==> src/rtl/frame_sequencer_pkg.sv <==
// Shared constants for the frame sequencer and its key debouncers.
//   - 3-bit sequencer state encodings
//   - platform geometry (PLATSIZE, PLATY)
//   - default frame and debounce periods for a 50 MHz clock
//   - colour used for the erase pass
package frame_sequencer_pkg;

  localparam logic [2:0] S_IDLE       = 3'd0;
  localparam logic [2:0] S_ERASE_GO   = 3'd1;
  localparam logic [2:0] S_ERASE_WAIT = 3'd2;
  localparam logic [2:0] S_MOVE       = 3'd3;
  localparam logic [2:0] S_DRAW_GO    = 3'd4;
  localparam logic [2:0] S_DRAW_WAIT  = 3'd5;

  localparam int unsigned PLATSIZE = 16;
  localparam int unsigned PLATY    = 110;

  // 60 Hz frame and 5 ms debounce at 50 MHz
  localparam int unsigned FRAME_CYCLES_DEF    = 833333;
  localparam int unsigned DEBOUNCE_CYCLES_DEF = 250000;

  localparam logic [2:0] COLOUR_BLACK = 3'b000;

endpackage

==> src/rtl/frame_sequencer_key_debounce.sv <==
// key_debounce: two-flop synchroniser and debounce filter for one raw push-button.
//   clk    in  system clock
//   resetn in  synchronous active-low reset
//   key_n  in  raw active-low button, asynchronous to clk
//   held   out debounced active-high level (1 = pressed)
module key_debounce #(
  parameter int unsigned DEBOUNCE_CYCLES = 250000
) (
  input  logic clk,
  input  logic resetn,
  input  logic key_n,
  output logic held
);

  localparam int unsigned DW = (DEBOUNCE_CYCLES > 1) ? $clog2(DEBOUNCE_CYCLES) : 1;
  localparam logic [DW-1:0] CNT_LAST = DW'(DEBOUNCE_CYCLES - 1);

  // Inverted ahead of the flops so a reset value of 0 means "released" throughout.
  logic          sync1_q, sync2_q;
  logic          held_q;
  logic [DW-1:0] cnt_q;

  always_ff @(posedge clk) begin
    if (!resetn) begin
      sync1_q <= 1'b0;
      sync2_q <= 1'b0;
      held_q  <= 1'b0;
      cnt_q   <= '0;
    end else begin
      sync1_q <= ~key_n;
      sync2_q <= sync1_q;
      if (sync2_q == held_q) begin
        cnt_q <= '0;
      end else if (cnt_q == CNT_LAST) begin
        // DEBOUNCE_CYCLES consecutive differing cycles seen
        held_q <= sync2_q;
        cnt_q  <= '0;
      end else begin
        cnt_q <= cnt_q + 1'b1;
      end
    end
  end

  assign held = held_q;

endmodule

==> src/rtl/frame_sequencer.sv <==
// frame_sequencer: once per frame runs erase-old, move, draw-new for the platform drawer.
//   clk, resetn       system clock, synchronous active-low reset
//   key_left_n/right  raw active-low buttons
//   left, right       debounced requests, both masked when both keys held
//   enable            one-cycle move strobe
//   draw              one-cycle draw-start strobe (erase and redraw passes)
//   erase             high across the erase pass; colour mux forces black
//   busy              sequence in progress
//   frame_tick        one-cycle pulse at the frame boundary
//   overrun           one-cycle pulse when a tick lands while busy
module frame_sequencer
  import frame_sequencer_pkg::*;
#(
  parameter int unsigned FRAME_CYCLES    = FRAME_CYCLES_DEF,
  parameter int unsigned DRAW_CYCLES     = PLATSIZE + 2,
  parameter int unsigned DEBOUNCE_CYCLES = DEBOUNCE_CYCLES_DEF
) (
  input  logic clk,
  input  logic resetn,
  input  logic key_left_n,
  input  logic key_right_n,
  output logic left,
  output logic right,
  output logic enable,
  output logic draw,
  output logic erase,
  output logic busy,
  output logic frame_tick,
  output logic overrun
);

  localparam int unsigned FW = (FRAME_CYCLES > 1) ? $clog2(FRAME_CYCLES) : 1;
  localparam int unsigned WW = (DRAW_CYCLES > 1) ? $clog2(DRAW_CYCLES) : 1;
  localparam logic [FW-1:0] FRAME_LAST = FW'(FRAME_CYCLES - 1);
  localparam logic [WW-1:0] WAIT_LAST  = WW'(DRAW_CYCLES - 1);

  logic          held_left, held_right;
  logic [FW-1:0] frame_cnt_q;
  logic [WW-1:0] wait_cnt_q, wait_cnt_d;
  logic [2:0]    state_q, state_d;

  key_debounce #(.DEBOUNCE_CYCLES(DEBOUNCE_CYCLES)) u_key_left (
    .clk   (clk),
    .resetn(resetn),
    .key_n (key_left_n),
    .held  (held_left)
  );

  key_debounce #(.DEBOUNCE_CYCLES(DEBOUNCE_CYCLES)) u_key_right (
    .clk   (clk),
    .resetn(resetn),
    .key_n (key_right_n),
    .held  (held_right)
  );

  assign left  = held_left & ~held_right;
  assign right = held_right & ~held_left;

  // Free-running frame counter, never stalled by the sequence
  always_ff @(posedge clk) begin
    if (!resetn) begin
      frame_cnt_q <= '0;
    end else if (frame_cnt_q == FRAME_LAST) begin
      frame_cnt_q <= '0;
    end else begin
      frame_cnt_q <= frame_cnt_q + 1'b1;
    end
  end

  assign frame_tick = (frame_cnt_q == FRAME_LAST);

  always_comb begin
    state_d    = state_q;
    wait_cnt_d = wait_cnt_q + 1'b1;
    case (state_q)
      S_IDLE: begin
        if (frame_tick) state_d = S_ERASE_GO;
      end
      S_ERASE_GO: begin
        state_d    = S_ERASE_WAIT;
        wait_cnt_d = '0;
      end
      S_ERASE_WAIT: begin
        if (wait_cnt_q == WAIT_LAST) state_d = S_MOVE;
      end
      S_MOVE: begin
        state_d = S_DRAW_GO;
      end
      S_DRAW_GO: begin
        state_d    = S_DRAW_WAIT;
        wait_cnt_d = '0;
      end
      S_DRAW_WAIT: begin
        if (wait_cnt_q == WAIT_LAST) state_d = S_IDLE;
      end
      default: begin
        state_d = S_IDLE;
      end
    endcase
  end

  always_ff @(posedge clk) begin
    if (!resetn) begin
      state_q    <= S_IDLE;
      wait_cnt_q <= '0;
    end else begin
      state_q    <= state_d;
      wait_cnt_q <= wait_cnt_d;
    end
  end

  always_comb begin
    draw    = (state_q == S_ERASE_GO) || (state_q == S_DRAW_GO);
    erase   = (state_q == S_ERASE_GO) || (state_q == S_ERASE_WAIT);
    enable  = (state_q == S_MOVE);
    busy    = (state_q != S_IDLE);
    // A tick while busy is dropped; flag it instead
    overrun = frame_tick && (state_q != S_IDLE);
  end

endmodule

==> config.mk <==
export PLATFORM = asap7
export DESIGN_NAME = frame_sequencer
export DESIGN_NICKNAME = d
export VERILOG_FILES = /design/src/rtl/frame_sequencer_pkg.sv /design/src/rtl/frame_sequencer_key_debounce.sv /design/src/rtl/frame_sequencer.sv
export SDC_FILE = /design/constraint.sdc
export NUM_CORES = 1
export LEC_CHECK = 0
export ABC_AREA = 1
export BUFFER_PORTS_ARGS = -buffer_cell BUFx2_ASAP7_75t_R
export CORE_MARGIN = 2.5
export CORE_UTILIZATION = 32
export CORNER = TC
export CTS_CLUSTER_DIAMETER = 5
export DETAILED_ROUTE_END_ITERATION = 10
export SLEW_MARGIN = 0
export SYNTH_ARGS = -nofsm -noshare
export SYNTH_HDL_FRONTEND = slang
export SYNTH_HIERARCHICAL = 1
export SYNTH_MINIMUM_KEEP_SIZE = 0
export SYNTH_SLANG_ARGS = --single-unit
==> constraint.sdc <==
# times in ps, capacitances in fF
create_clock -name clk -period 305 [get_ports clk]
set_input_delay 30.5 -clock clk [delete_from_list [all_inputs] [get_ports clk]]
set_output_delay 30.5 -clock clk [all_outputs]
set_load 0.5 [all_outputs]
# After elaboration in Yosys (flattened, before gate mapping)
# Cells that the tools add are included.
[totals]
reg_bits = 70
input_bits = 4
output_inout_bits = 8
[classes]
muxes = 4
reduce_logical = 12
n_eq_ne = 14
add_sub_neg = 4
bitwise_logic = 9
[ops]
columns = ["op", "n"]
rows = [
  ["$add A18 B1 Y18 const B", 2],
  ["$eq A18 B18 Y1 const B", 2],
  ["$add A20 B1 Y20 const B", 1],
  ["$eq A20 B20 Y1 const B", 1],
  ["$pmux W3 S6", 1],
  ["$mux W3", 3],
  ["$reduce_or A3 Y1", 3],
  ["$not A1 Y1", 7],
  ["$eq A3 B2 Y1 const B", 2],
  ["$eq A3 B3 Y1 const B", 2],
  ["$ne A2 B2 Y1 const B", 3],
  ["$add A5 B1 Y5 const B", 1],
  ["$eq A5 B5 Y1 const B", 1],
  ["$reduce_and A2 Y1", 2],
  ["$eq A3 B1 Y1 const B", 1],
  ["$logic_not A3 Y1", 1],
  ["$reduce_and A3 Y1", 1],
  ["$reduce_bool A3 Y1", 1],
  ["$and A1 B1 Y1", 2],
  ["$eq A1 B1 Y1", 2],
  ["$logic_or A1 B1 Y1", 2],
  ["$reduce_or A2 Y1", 1],
  ["$logic_and A1 B1 Y1", 1],
]

# Depth between registers and ports, before layout
# Gate-level depths: netlist of run 1.
[logic_depth]
ltp_word = 3
depth_mapped = 8

# By module
# Netlist of run 1, hierarchy kept.
[modules_own_cells]
columns = ["mod", "instances", "cells_each", "area_per_inst_um2"]
rows = [
  ["key_debounce", 2, 135, 18.415],
  ["frame_sequencer", 1, 194, 24.903],
]

# Worst setup path after synthesis of run 1
# No wires, ideal clock.
[synth_timing]
kind = "register to register"
from = "reg u_key_left.cnt_q[0]"
to = "reg u_key_left.cnt_q[4]"
path_buffers = 1
t_arrival_ps = 228.7
synth_period_minus_slack_ps = 249.4
stages_incl_launch_ff = 7
path_slack_ps = 55.6
setup_ps = 20.7
path_cell_list = "DFFHQNx1 NOR2x2 AND3x4 NAND2x2 OAI21x1 BUFx12f AOI21x1"
[synth_between]
elab_chain_cells = 2
[synth_rtl]
columns = ["element", "line", "source"]
rows = [
  ["from (decl)", "frame_sequencer_key_debounce.sv:21", "logic [DW-1:0] cnt_q;"],
  ["from (signal assigned)", "frame_sequencer_key_debounce.sv:39", "cnt_q <= cnt_q + 1'b1;"],
  ["branches (longest 2 deep; another with $add A18 B1 Y18)", "-", ""],
]
# Parallel ways; which one is timed is not known.
# A chain may end at the register's enable or synchronous reset.

# Worst setup path after layout of run 1
[layout_timing]
from = "reg frame_cnt_q[5]"
to = "out overrun"
[layout_between]
elab_chain_cells = 2
[layout_rtl]
columns = ["element", "line", "source"]
rows = [
  ["from (decl)", "frame_sequencer.sv:38", "logic [FW-1:0] frame_cnt_q;"],
  ["from (signal assigned)", "frame_sequencer.sv:66", "frame_cnt_q <= frame_cnt_q + 1'b1;"],
  ["$eq A20 B20 Y1", "frame_sequencer.sv:70", "assign frame_tick = (frame_cnt_q == FRAME_LAST);"],
  ["$logic_and A1 B1 Y1", "frame_sequencer.sv:118", "overrun = frame_tick && (state_q != S_IDLE);"],
  ["to (decl)", "frame_sequencer.sv:29", "output logic overrun"],
]
# Every way passes these cells.

==> flow_summary_export.csv, run 1 <==
group,metric,value,unit
outcome,status,"finished clean",
drt,via_per_inst,5.87,
sta,post-route-min-period,287,ps
place,place_hpwl,690,microns
floorplanning,die_area,357,sq um
grt,grt-ovfl-total,0,
floorplanning,num_rows,50,
synthesis,synth-async-reset-ratio,0,
sta,hold_ws,5.63,ps
setup_path,worstPathCellList,"NOR2x1, NAND3x2, NOR2x2, AND2x2, BUFx2",
setup_path,worstPathMaxFanout,3,
grt,grt_pass1_vias,3451,
setup_path,critical_path_arrival,257,ps
synthesis,seq_area_frac_synth,0.331,
grt,grt_first_pass_wirelength,1540,microns
clock_tree,htreeDepth,3,
setup_path,end_kind,"primary output",
sta,finalSetupTns,0,ps
synthesis,syn_area,61.7,sq um
floorplanning,start_util,0.331,
sta,slew_headroom,0.729,
place,io_buffers,11,
setup_path,required,275,ps
setup_path,worst_path_max_delay_cell,"DFFHQNx1",
synthesis,ys_types,31,
floorplanning,core,187,sq um
synthesis,ys_ff_latch,70,
setup_path,critPathMaxStageDelay,69,ps
sta,setup_violations,0,
hold_path,hp-class,"input pin to flip-flop",
drt,drc,0,
floorplanning,die_y,18.9,microns
clock_tree,clkTransAtPathRegs,24,ps
finish,fin_cells,612,
drt,first_iter_violations,69,
sta,rsz0062_at_grt,"false",
drt,wire_per_inst,1.47,microns
clock_tree,clock_path_buffers,2,
sta,fin_crit_sh,0.941,
sta,fmax,3480,MHz
drt,m2_length,404,microns
clock_tree,clock-root-buffer,"BUFx4",
synthesis,ys_warn_count,34,
finish,finalNetCount,511,
finish,fin_area,68.8,sq um
place,place_inst,576,
finish,syn2layout_area_growth,11.5,%
grt,grt_usage,0.0315,
drt,wl_m3,424,microns
sta,hold_violations,0,
clock_tree,clk_latency,64,ps
drt,drt-total-wl,897,microns
floorplanning,die_w,18.9,microns
finish,most-common-layout-cells,"70 x DFFHQNx1, 61 x NOR2x1, 58 x NAND2x1",
synthesis,syn_nets,468,
synthesis,syn_avg_cell_area,0.133,sq um
drt,dr_wl_m4,46,microns
clock_tree,cts_tree,"done",
place,placed_area,64.9,sq um
setup_path,critPathBufInv,1,
synthesis,ys.flop_type,"DFFHQNx1",
finish,drive_gt1_frac,0.299,
finish,fin_util,0.369,
drt,vias,3593,
flow_run,max_cap_viol_count,0,
place,gp_congestion,0.529,
pwr,power_density,9090,nW/um^2
pwr,vdd_drop_max,2520,uV
setup_path,critPathLaunchType,"flip-flop",
floorplanning,ioPinCount,12,
setup_path,crit_family,"simple AND/OR/NAND/NOR gates",
sta,fin_skew,4.13,ps
clock_tree,numCtsBuffers,9,
sta,worst_pin_slew,86.6,ps
clock_tree,cts_resized,0,
clock_tree,cts_num_sinks,70,
drt,dr.pass1.iters,2,
finish,final_common_cell,"DFFHQNx1",
setup_path,crit_type,"flip-flop to primary output",
drt,ant_nets,0,
sta,finalMaxSlewViolations,0,
finish,antenna_cells,0,
synthesis,syn_inst,464,
pwr,leakagePower,0.0587,uW
grt,grt_max_degree,17,
through the flow:
stage	setup slack, ps	power (uW)
global route	5.36	646
finish	18.0	626
global placement	31.2	399
detailed placement	25.7	401
floorplan	55.6	383
CTS	0.470	632
sequential cells by signal, summed over array words and instances, names as in the netlist:
register and flops:
frame_cnt_q 20, state_q 3, u_key_left/cnt_q 18, u_key_left/held 1, u_key_left/sync1_q 1, u_key_left/sync2_q 1, u_key_right/cnt_q 18, u_key_right/held 1
u_key_right/sync1_q 1, u_key_right/sync2_q 1, wait_cnt_q 5
worst register-to-register path: stages (launching register included):
cell,delay (ps)
DFFHQNx1,69
NOR2x1,34
NAND3x2,32
NOR2x2,18
BUFx3,22
NOR2x2,40
INVx3,36
AOI21x1,20
what timing repair did:
action | 4_1_cts | 5_1_grt
setup buffers | 1 | 14
pin swaps | 0 | 1
endpoints found under the hold margin | 4 | 0
setup endpoints to repair | 1 | 1
hold buffers | 5 | 0
per-layer routing:
metal / up-vias / global-route usage / part of all wire
M7: - / 0 / 0
M6: 0 / 0 / 0
M5: 0 / 0.0116 / 0.022
M4: 22 / 0.0113 / 0.051
M3: 70 / 0.0592 / 0.47
M2: 1945 / 0.0716 / 0.45
M1: 1556 / - / -
power by group:
part | switching (uW) | total (uW) | internal (uW)
Sequential | 13.0 | 301 | 288
Clock | 102 | 237 | 136
Combinational | 47.7 | 87.0 | 39.3
cells in the mapped netlist (3+ instances only):
master,number,area (sq um)
AND2x2,17,1.49
AND3x1,20,1.75
AND3x4,11,2.25
AO21x1,9,0.787
AOI21x1,25,2.92
BUFx12f,3,0.787
DFFHQNx1,70,20.4
INVx1,53,2.32
INVx2,10,0.583
NAND2x1,58,5.07
NAND2x2,6,0.875
NAND3x1,19,3.05
NOR2x1,61,5.34
NOR2x2,17,2.48
NOR3x1,21,3.37
OA21x2,9,0.919
OAI21x1,14,1.63
OR2x2,6,0.525
OR3x1,6,0.525
XOR2x2,11,1.76
kinds of logic (layout without fill, tap and decap cells):
| logic type | Yosys count | in the layout | synth area share |
|---|---|---|---|
| AOI/OAI and AO/OA | 60 | 60 | 0.107 |
| xor gates and xnor gates | 13 | 13 | 0.0338 |
| buffers and inverters | 70 | 118 | 0.0668 |
| DFF | 70 | 70 | 0.331 |
| and+or+nand+nor | 251 | 251 | 0.461 |
final timing paths:
| kind | slack (ps) | to | cells after the start | start |
|---|---|---|---|---|
| setup / recovery | 18 | overrun | 5 | frame_cnt_q[5]$_SDFF_PP0_ |
| hold reg to reg | 49 | u_key_left/sync2_q$_SDFF_PN0_ | 1 | u_key_left/sync1_q$_SDFF_PN0_ |
| hold / removal | 6 | u_key_left/sync1_q$_SDFF_PN0_ | 4 | key_left_n |
| setup reg to reg | 19 | frame_cnt_q[15]$_SDFF_PP0_ | 7 | frame_cnt_q[5]$_SDFF_PP0_ |
area by class of cell:
type                            count  area (sq um)
Tap cell                          100          2.92
Sequential cell                    70          20.4
Clock inverter                      2         0.175
Fill cell                         832           118
Inverter                           64          2.97
Multi-Input combinational cell    324          37.2
Timing Repair Buffer               38          3.09
Clock buffer                       14          2.08
Power figures use the tool's default switching activity.
==> inputs of run 2 (changes only) <==
- GPL_TIMING_DRIVEN: not set -> 0
==> flow_summary_export.csv, run 2 (synthesis results as in run 1) <==
group,metric,value,unit
outcome,status,"finished clean",
floorplanning,die_y,18.9,microns
sta,fin_crit_sh,0.952,
sta,setup_violations,0,
clock_tree,cts_tree,"done",
setup_path,critical_path_arrival,260,ps
sta,finalSetupTns,0,ps
finish,fin_util,0.374,
sta,hold_violations,0,
grt,grt_max_degree,12,
finish,syn2layout_area_growth,13.0,%
grt,grt_pass1_vias,3516,
setup_path,crit_path_start,"frame_cnt_q[11]$_SDFF_PP0_",
finish,top_regs,"frame_cnt_q (20), u_key_left/cnt_q (18), u_key_right/cnt_q (18)",
place,place_ws,34.4,ps
drt,wire_per_inst,1.44,microns
setup_path,critPathBufInv,1,
setup_path,critPathLaunchType,"flip-flop",
drt,dr_wl_m4,41,microns
clock_tree,clock-root-buffer,"BUFx4",
drt,ant_nets,0,
clock_tree,clk_latency,63,ps
flow_run,max_cap_viol_count,0,
grt,grt_usage,0.0313,
drt,routed.top_layer,"M5",
drt,dr.pass1.iters,3,
clock_tree,clkTransAtPathRegs,23,ps
sta,fmax,3450,MHz
pwr,vdd_drop_max,2320,uV
pwr,totalPowerFinal,582,uW
finish,final_common_cell,"DFFHQNx1",
finish,multi_input_area,37.3,sq um
floorplanning,start_util,0.331,
place,io_buffers,11,
pwr,leakagePower,0.0612,uW
finish,fillers,854,
floorplanning,num_rows,50,
finish,finalNetCount,519,
sta,finalMaxSlewViolations,0,
finish,antenna_cells,0,
sta,worst_slack,14.8,ps
setup_path,critPathMaxStageDelay,74,ps
floorplanning,ioPinCount,12,
grt,grt-ovfl-total,0,
pwr,power_density,8350,nW/um^2
sta,worst_pin_slew,103,ps
floorplanning,die_w,18.9,microns
drt,drt-total-wl,892,microns
setup_path,worst_path_max_delay_cell,"DFFHQNx2",
sta,post-route-min-period,290,ps
drt,via_per_inst,5.75,
setup_path,worstPathMaxFanout,4,
hold_path,hp-start,"key_left_n",
hold_path,hp-class,"input pin to flip-flop",
finish,ff_latch_area,20.5,sq um
setup_path,required,275,ps
drt,m2_length,400,microns
sta,slew_headroom,0.677,
setup_path,crit_family,"simple AND/OR/NAND/NOR gates",
setup_path,crit_type,"flip-flop to primary output",
clock_tree,htreeDepth,3,
place,place_hpwl,689,microns
drt,first_iter_violations,48,
finish,most-common-layout-cells,"67 x DFFHQNx1, 60 x NOR2x1, 58 x NAND2x1",
place,gp_congestion,0.509,
drt,vias,3565,
finish,drive_gt1_frac,0.317,
sta,rsz0062_at_grt,"false",
finish,largest_reg_flops,20,
setup_path,cp_common_cell,"NOR2x2",
clock_tree,numCtsBuffers,9,
floorplanning,core,187,sq um
clock_tree,cts_num_sinks,70,
clock_tree,clock_path_buffers,2,
drt,wl_m3,434,microns
grt,grt_first_pass_wirelength,1510,microns
drt,drc,0,
sta,fin_skew,4.02,ps
setup_path,worstPathCellList,"NAND2x2, NOR2x2, NAND3x2, NOR2x2, AND2x2, BUFx2",
floorplanning,die_area,357,sq um
setup_path,r2r_start,"u_key_right/cnt_q[0]$_SDFF_PP0_",
finish,regMostFlops,"frame_cnt_q",
setup_path,end_kind,"primary output",
-- run 2: changes by cell type in the layout (fill, tap and decap cells not counted), moves of 2 or more --
cell | previous run | this run
BUFx6f | 0 | 2
DFFHQNx2 | 0 | 3
DFFHQNx1 | 70 | 67
BUFx2 | 16 | 19
BUFx12f | 0 | 3
BUFx3 | 22 | 24
-- run 2: final cells by class --
class | instances | share of cell area
buffer | 6 | 0.0165
clock buffer | 14 | 0.0228
clock inverter | 2 | 0.00209
inverter | 64 | 0.0426
multi-input combinational | 324 | 0.534
sequential | 70 | 0.293
tap | 100 | 0.0418
timing repair buffer | 40 | 0.0468
-- run 2: routing by layer --
metal  up-vias  GRT usage
M2        1910     0.0673
M1        1572          -
M3          67     0.0627
M7           -          0
M4          16     0.0117
M6           0          0
M5           0    0.00995
-- run 2: stage by stage --
stage                     hold slack (ps)  area [sq um]  instances
final                                6.72          69.8        620
after global routing                 2.75          69.8        620
after CTS                            3.37          67.7        597
after detailed placement             45.2          65.4        575
after global placement               44.8          65.4        575
after floorplan                      27.8          61.7        464
-- run 2: final timing paths --
check | endpoint | slack, ps | cells after the start
worst max register to register | u_key_right/cnt_q[12]$_SDFF_PP0_ | 34 | 6
worst min register to register | u_key_left/sync2_q$_SDFF_PN0_ | 50 | 1
worst max-delay path | overrun | 15 | 6
worst min-delay path | u_key_left/sync1_q$_SDFF_PN0_ | 7 | 4
-- run 2: where the power goes --
group	total (uW)	internal [uW]	switching [uW]	leakage, uW
sequential	301	288	12.8	0.0155
combinational	90.6	42.9	47.7	0.0435
clock	191	95.1	95.6	0.00211
total	582	426	156	0.0612
-- run 2: worst reg2reg max path, delay by kind of cell, from the launching register on --
kind            cells  stage delay [ps]
simple gates        3               88
flops               1               71
compound gates      2               59
buf+inv             1               39
-- run 2: what timing repair did --
action / 4_1_cts / 5_1_grt
hold buffers: 5 / 0
gates resized for setup: 1 / 3
endpoints found under the setup margin: 1 / 1
setup buffers: 1 / 23
hold endpoints to repair: 4 / 0
==> inputs of run 3 (changes only) <==
- clock period: 305 -> 330 ps (I/O delays scaled with it)
==> flow_summary_export.csv, run 3 (synthesis results as in run 1) <==
group,metric,value,unit
clock_tree,clock_path_buffers,2,
sta,finalMaxSlewViolations,0,
setup_path,required,297,ps
drt,first_iter_violations,51,
setup_path,critPathMaxStageDelay,74,ps
setup_path,crit_type,"flip-flop to primary output",
grt,grt_max_degree,12,
hold_path,hp-start,"key_left_n",
grt,grt_pass1_vias,3515,
setup_path,crit_family,"simple AND/OR/NAND/NOR gates",
outcome,status,"finished clean",
sta,rsz0062_at_grt,"false",
grt,grt_usage,0.0313,
place,place_inst,575,
clock_tree,htreeDepth,3,
pwr,vdd_drop_max,2140,uV
sta,finalSetupTns,0,ps
setup_path,cp_common_cell,"NOR2x2",
grt,grt_first_pass_wirelength,1510,microns
floorplanning,num_rows,50,
grt,use_m4,0.0117,
clock_tree,clk_latency,63,ps
clock_tree,cts_num_sinks,70,
drt,vias,3457,
sta,setup_violations,0,
finish,most-common-layout-cells,"70 x DFFHQNx1, 61 x NOR2x1, 58 x NAND2x1",
place,gp_congestion,0.509,
setup_path,r2r_start,"u_key_right/cnt_q[0]$_SDFF_PP0_",
setup_path,end_kind,"primary output",
sta,fin_skew,3.94,ps
grt,top_usage_layer,"M2",
setup_path,worst_path_max_delay_cell,"DFFHQNx1",
place,place_hpwl,689,microns
setup_path,critical_path_arrival,272,ps
flow_run,max_cap_viol_count,0,
clock_tree,cts_hold_buf,5,
finish,final_common_cell,"DFFHQNx1",
drt,wire_per_inst,1.46,microns
floorplanning,ioPinCount,12,
floorplanning,die_y,18.9,microns
drt,via_per_inst,5.80,
setup_path,critPathLaunchType,"flip-flop",
sta,hold_violations,0,
hold_path,hp-class,"input pin to flip-flop",
sta,fin_crit_sh,0.924,
floorplanning,die_w,18.9,microns
sta,worst_pin_slew,103,ps
finish,finalNetCount,495,
finish,largest_reg_flops,20,
finish,regMostFlops,"frame_cnt_q",
grt,grt-ovfl-total,0,
drt,drc,0,
pwr,power_density,7960,nW/um^2
clock_tree,cts_tree,"done",
clock_tree,cts_resized,0,
place,io_buffers,11,
sta,fmax,3280,MHz
clock_tree,clkTransAtPathRegs,23,ps
setup_path,worstPathMaxFanout,4,
floorplanning,start_util,0.331,
setup_path,critPathBufInv,2,
sta,hold_ws,9.12,ps
finish,top_regs,"frame_cnt_q (20), u_key_left/cnt_q (18), u_key_right/cnt_q (18)",
floorplanning,core,187,sq um
sta,slew_headroom,0.677,
grt,use_m2,0.0673,
setup_path,worstPathCellList,"NOR2x2, INVx2, NOR2x2, NAND3x2, NOR2x2, AND2x2, BUFx2",
floorplanning,die_area,357,sq um
setup_path,crit_path_start,"frame_cnt_q[9]$_SDFF_PP0_",
finish,drive_gt1_frac,0.276,
pwr,leakagePower,0.0560,uW
finish,syn2layout_area_growth,9.42,%
sta,post-route-min-period,305,ps
grt,grt_util_m3,0.0626,
finish,fin_util,0.362,
drt,drt-total-wl,869,microns
setup_path,rrSetupSlack,59,ps
clock_tree,clock-root-buffer,"BUFx4",
finish,antenna_cells,0,
drt,dr.pass1.iters,3,
drt,ant_nets,0,
clock_tree,post-cts-setup-buffers,0,
finish,fin_cells,596,
clock_tree,numCtsBuffers,9,
## run 3: path summary, 6_finish.rpt
path / cells past startpoint / endpoint
setup / recovery: 7 / overrun
hold / removal: 4 / u_key_left/sync1_q$_SDFF_PN0_
setup reg to reg: 6 / u_key_right/cnt_q[12]$_SDFF_PP0_
hold reg to reg: 1 / u_key_left/sync2_q$_SDFF_PN0_
## run 3: per-stage QoR
step,total power (uW),area [sq um],worst slack [ps]
final,538,67.5,25.0
after global routing,556,67.5,6.86
after floorplan,354,61.7,80.6
after detailed placement,373,65.4,59.4
after global placement,372,65.4,60.0
after CTS,544,67.5,20.6
## run 3: power breakdown
| group | switching, uW | internal (uW) | total, uW |
|---|---|---|---|
| registers | 11.8 | 267 | 278 |
| logic | 44.0 | 39.3 | 83.4 |
| clock network | 88.1 | 87.9 | 176 |
## run 3: worst register-to-register path, delay by kind of cell, from the launching register on
family                 cells  stage delay, ps
AOI/OAI and AO/OA          2              59
buffers and inverters      1              39
DFF                        1              71
and+or+nand+nor            3              88
## run 3: per-layer routing
layer | wire length [microns] | part of all wire | up-vias
M1 | - | - | 1524
M2 | 394 | 0.45 | 1855
M3 | 419 | 0.48 | 62
M4 | 38 | 0.044 | 16
M5 | 16 | 0.018 | 0
M6 | 0 | 0 | 0
M7 | 0 | 0 | -
## run 3: area by class of cell
type | count | area, sq um
inverters | 64 | 2.97
multi-input cells | 324 | 37.2
well taps | 100 | 2.92
clock inverters | 2 | 0.146
flip-flops and latches | 70 | 20.4
plain buffers | 6 | 1.15
clock buffers | 14 | 1.59
fillers | 853 | 119
repair buffers | 16 | 1.17
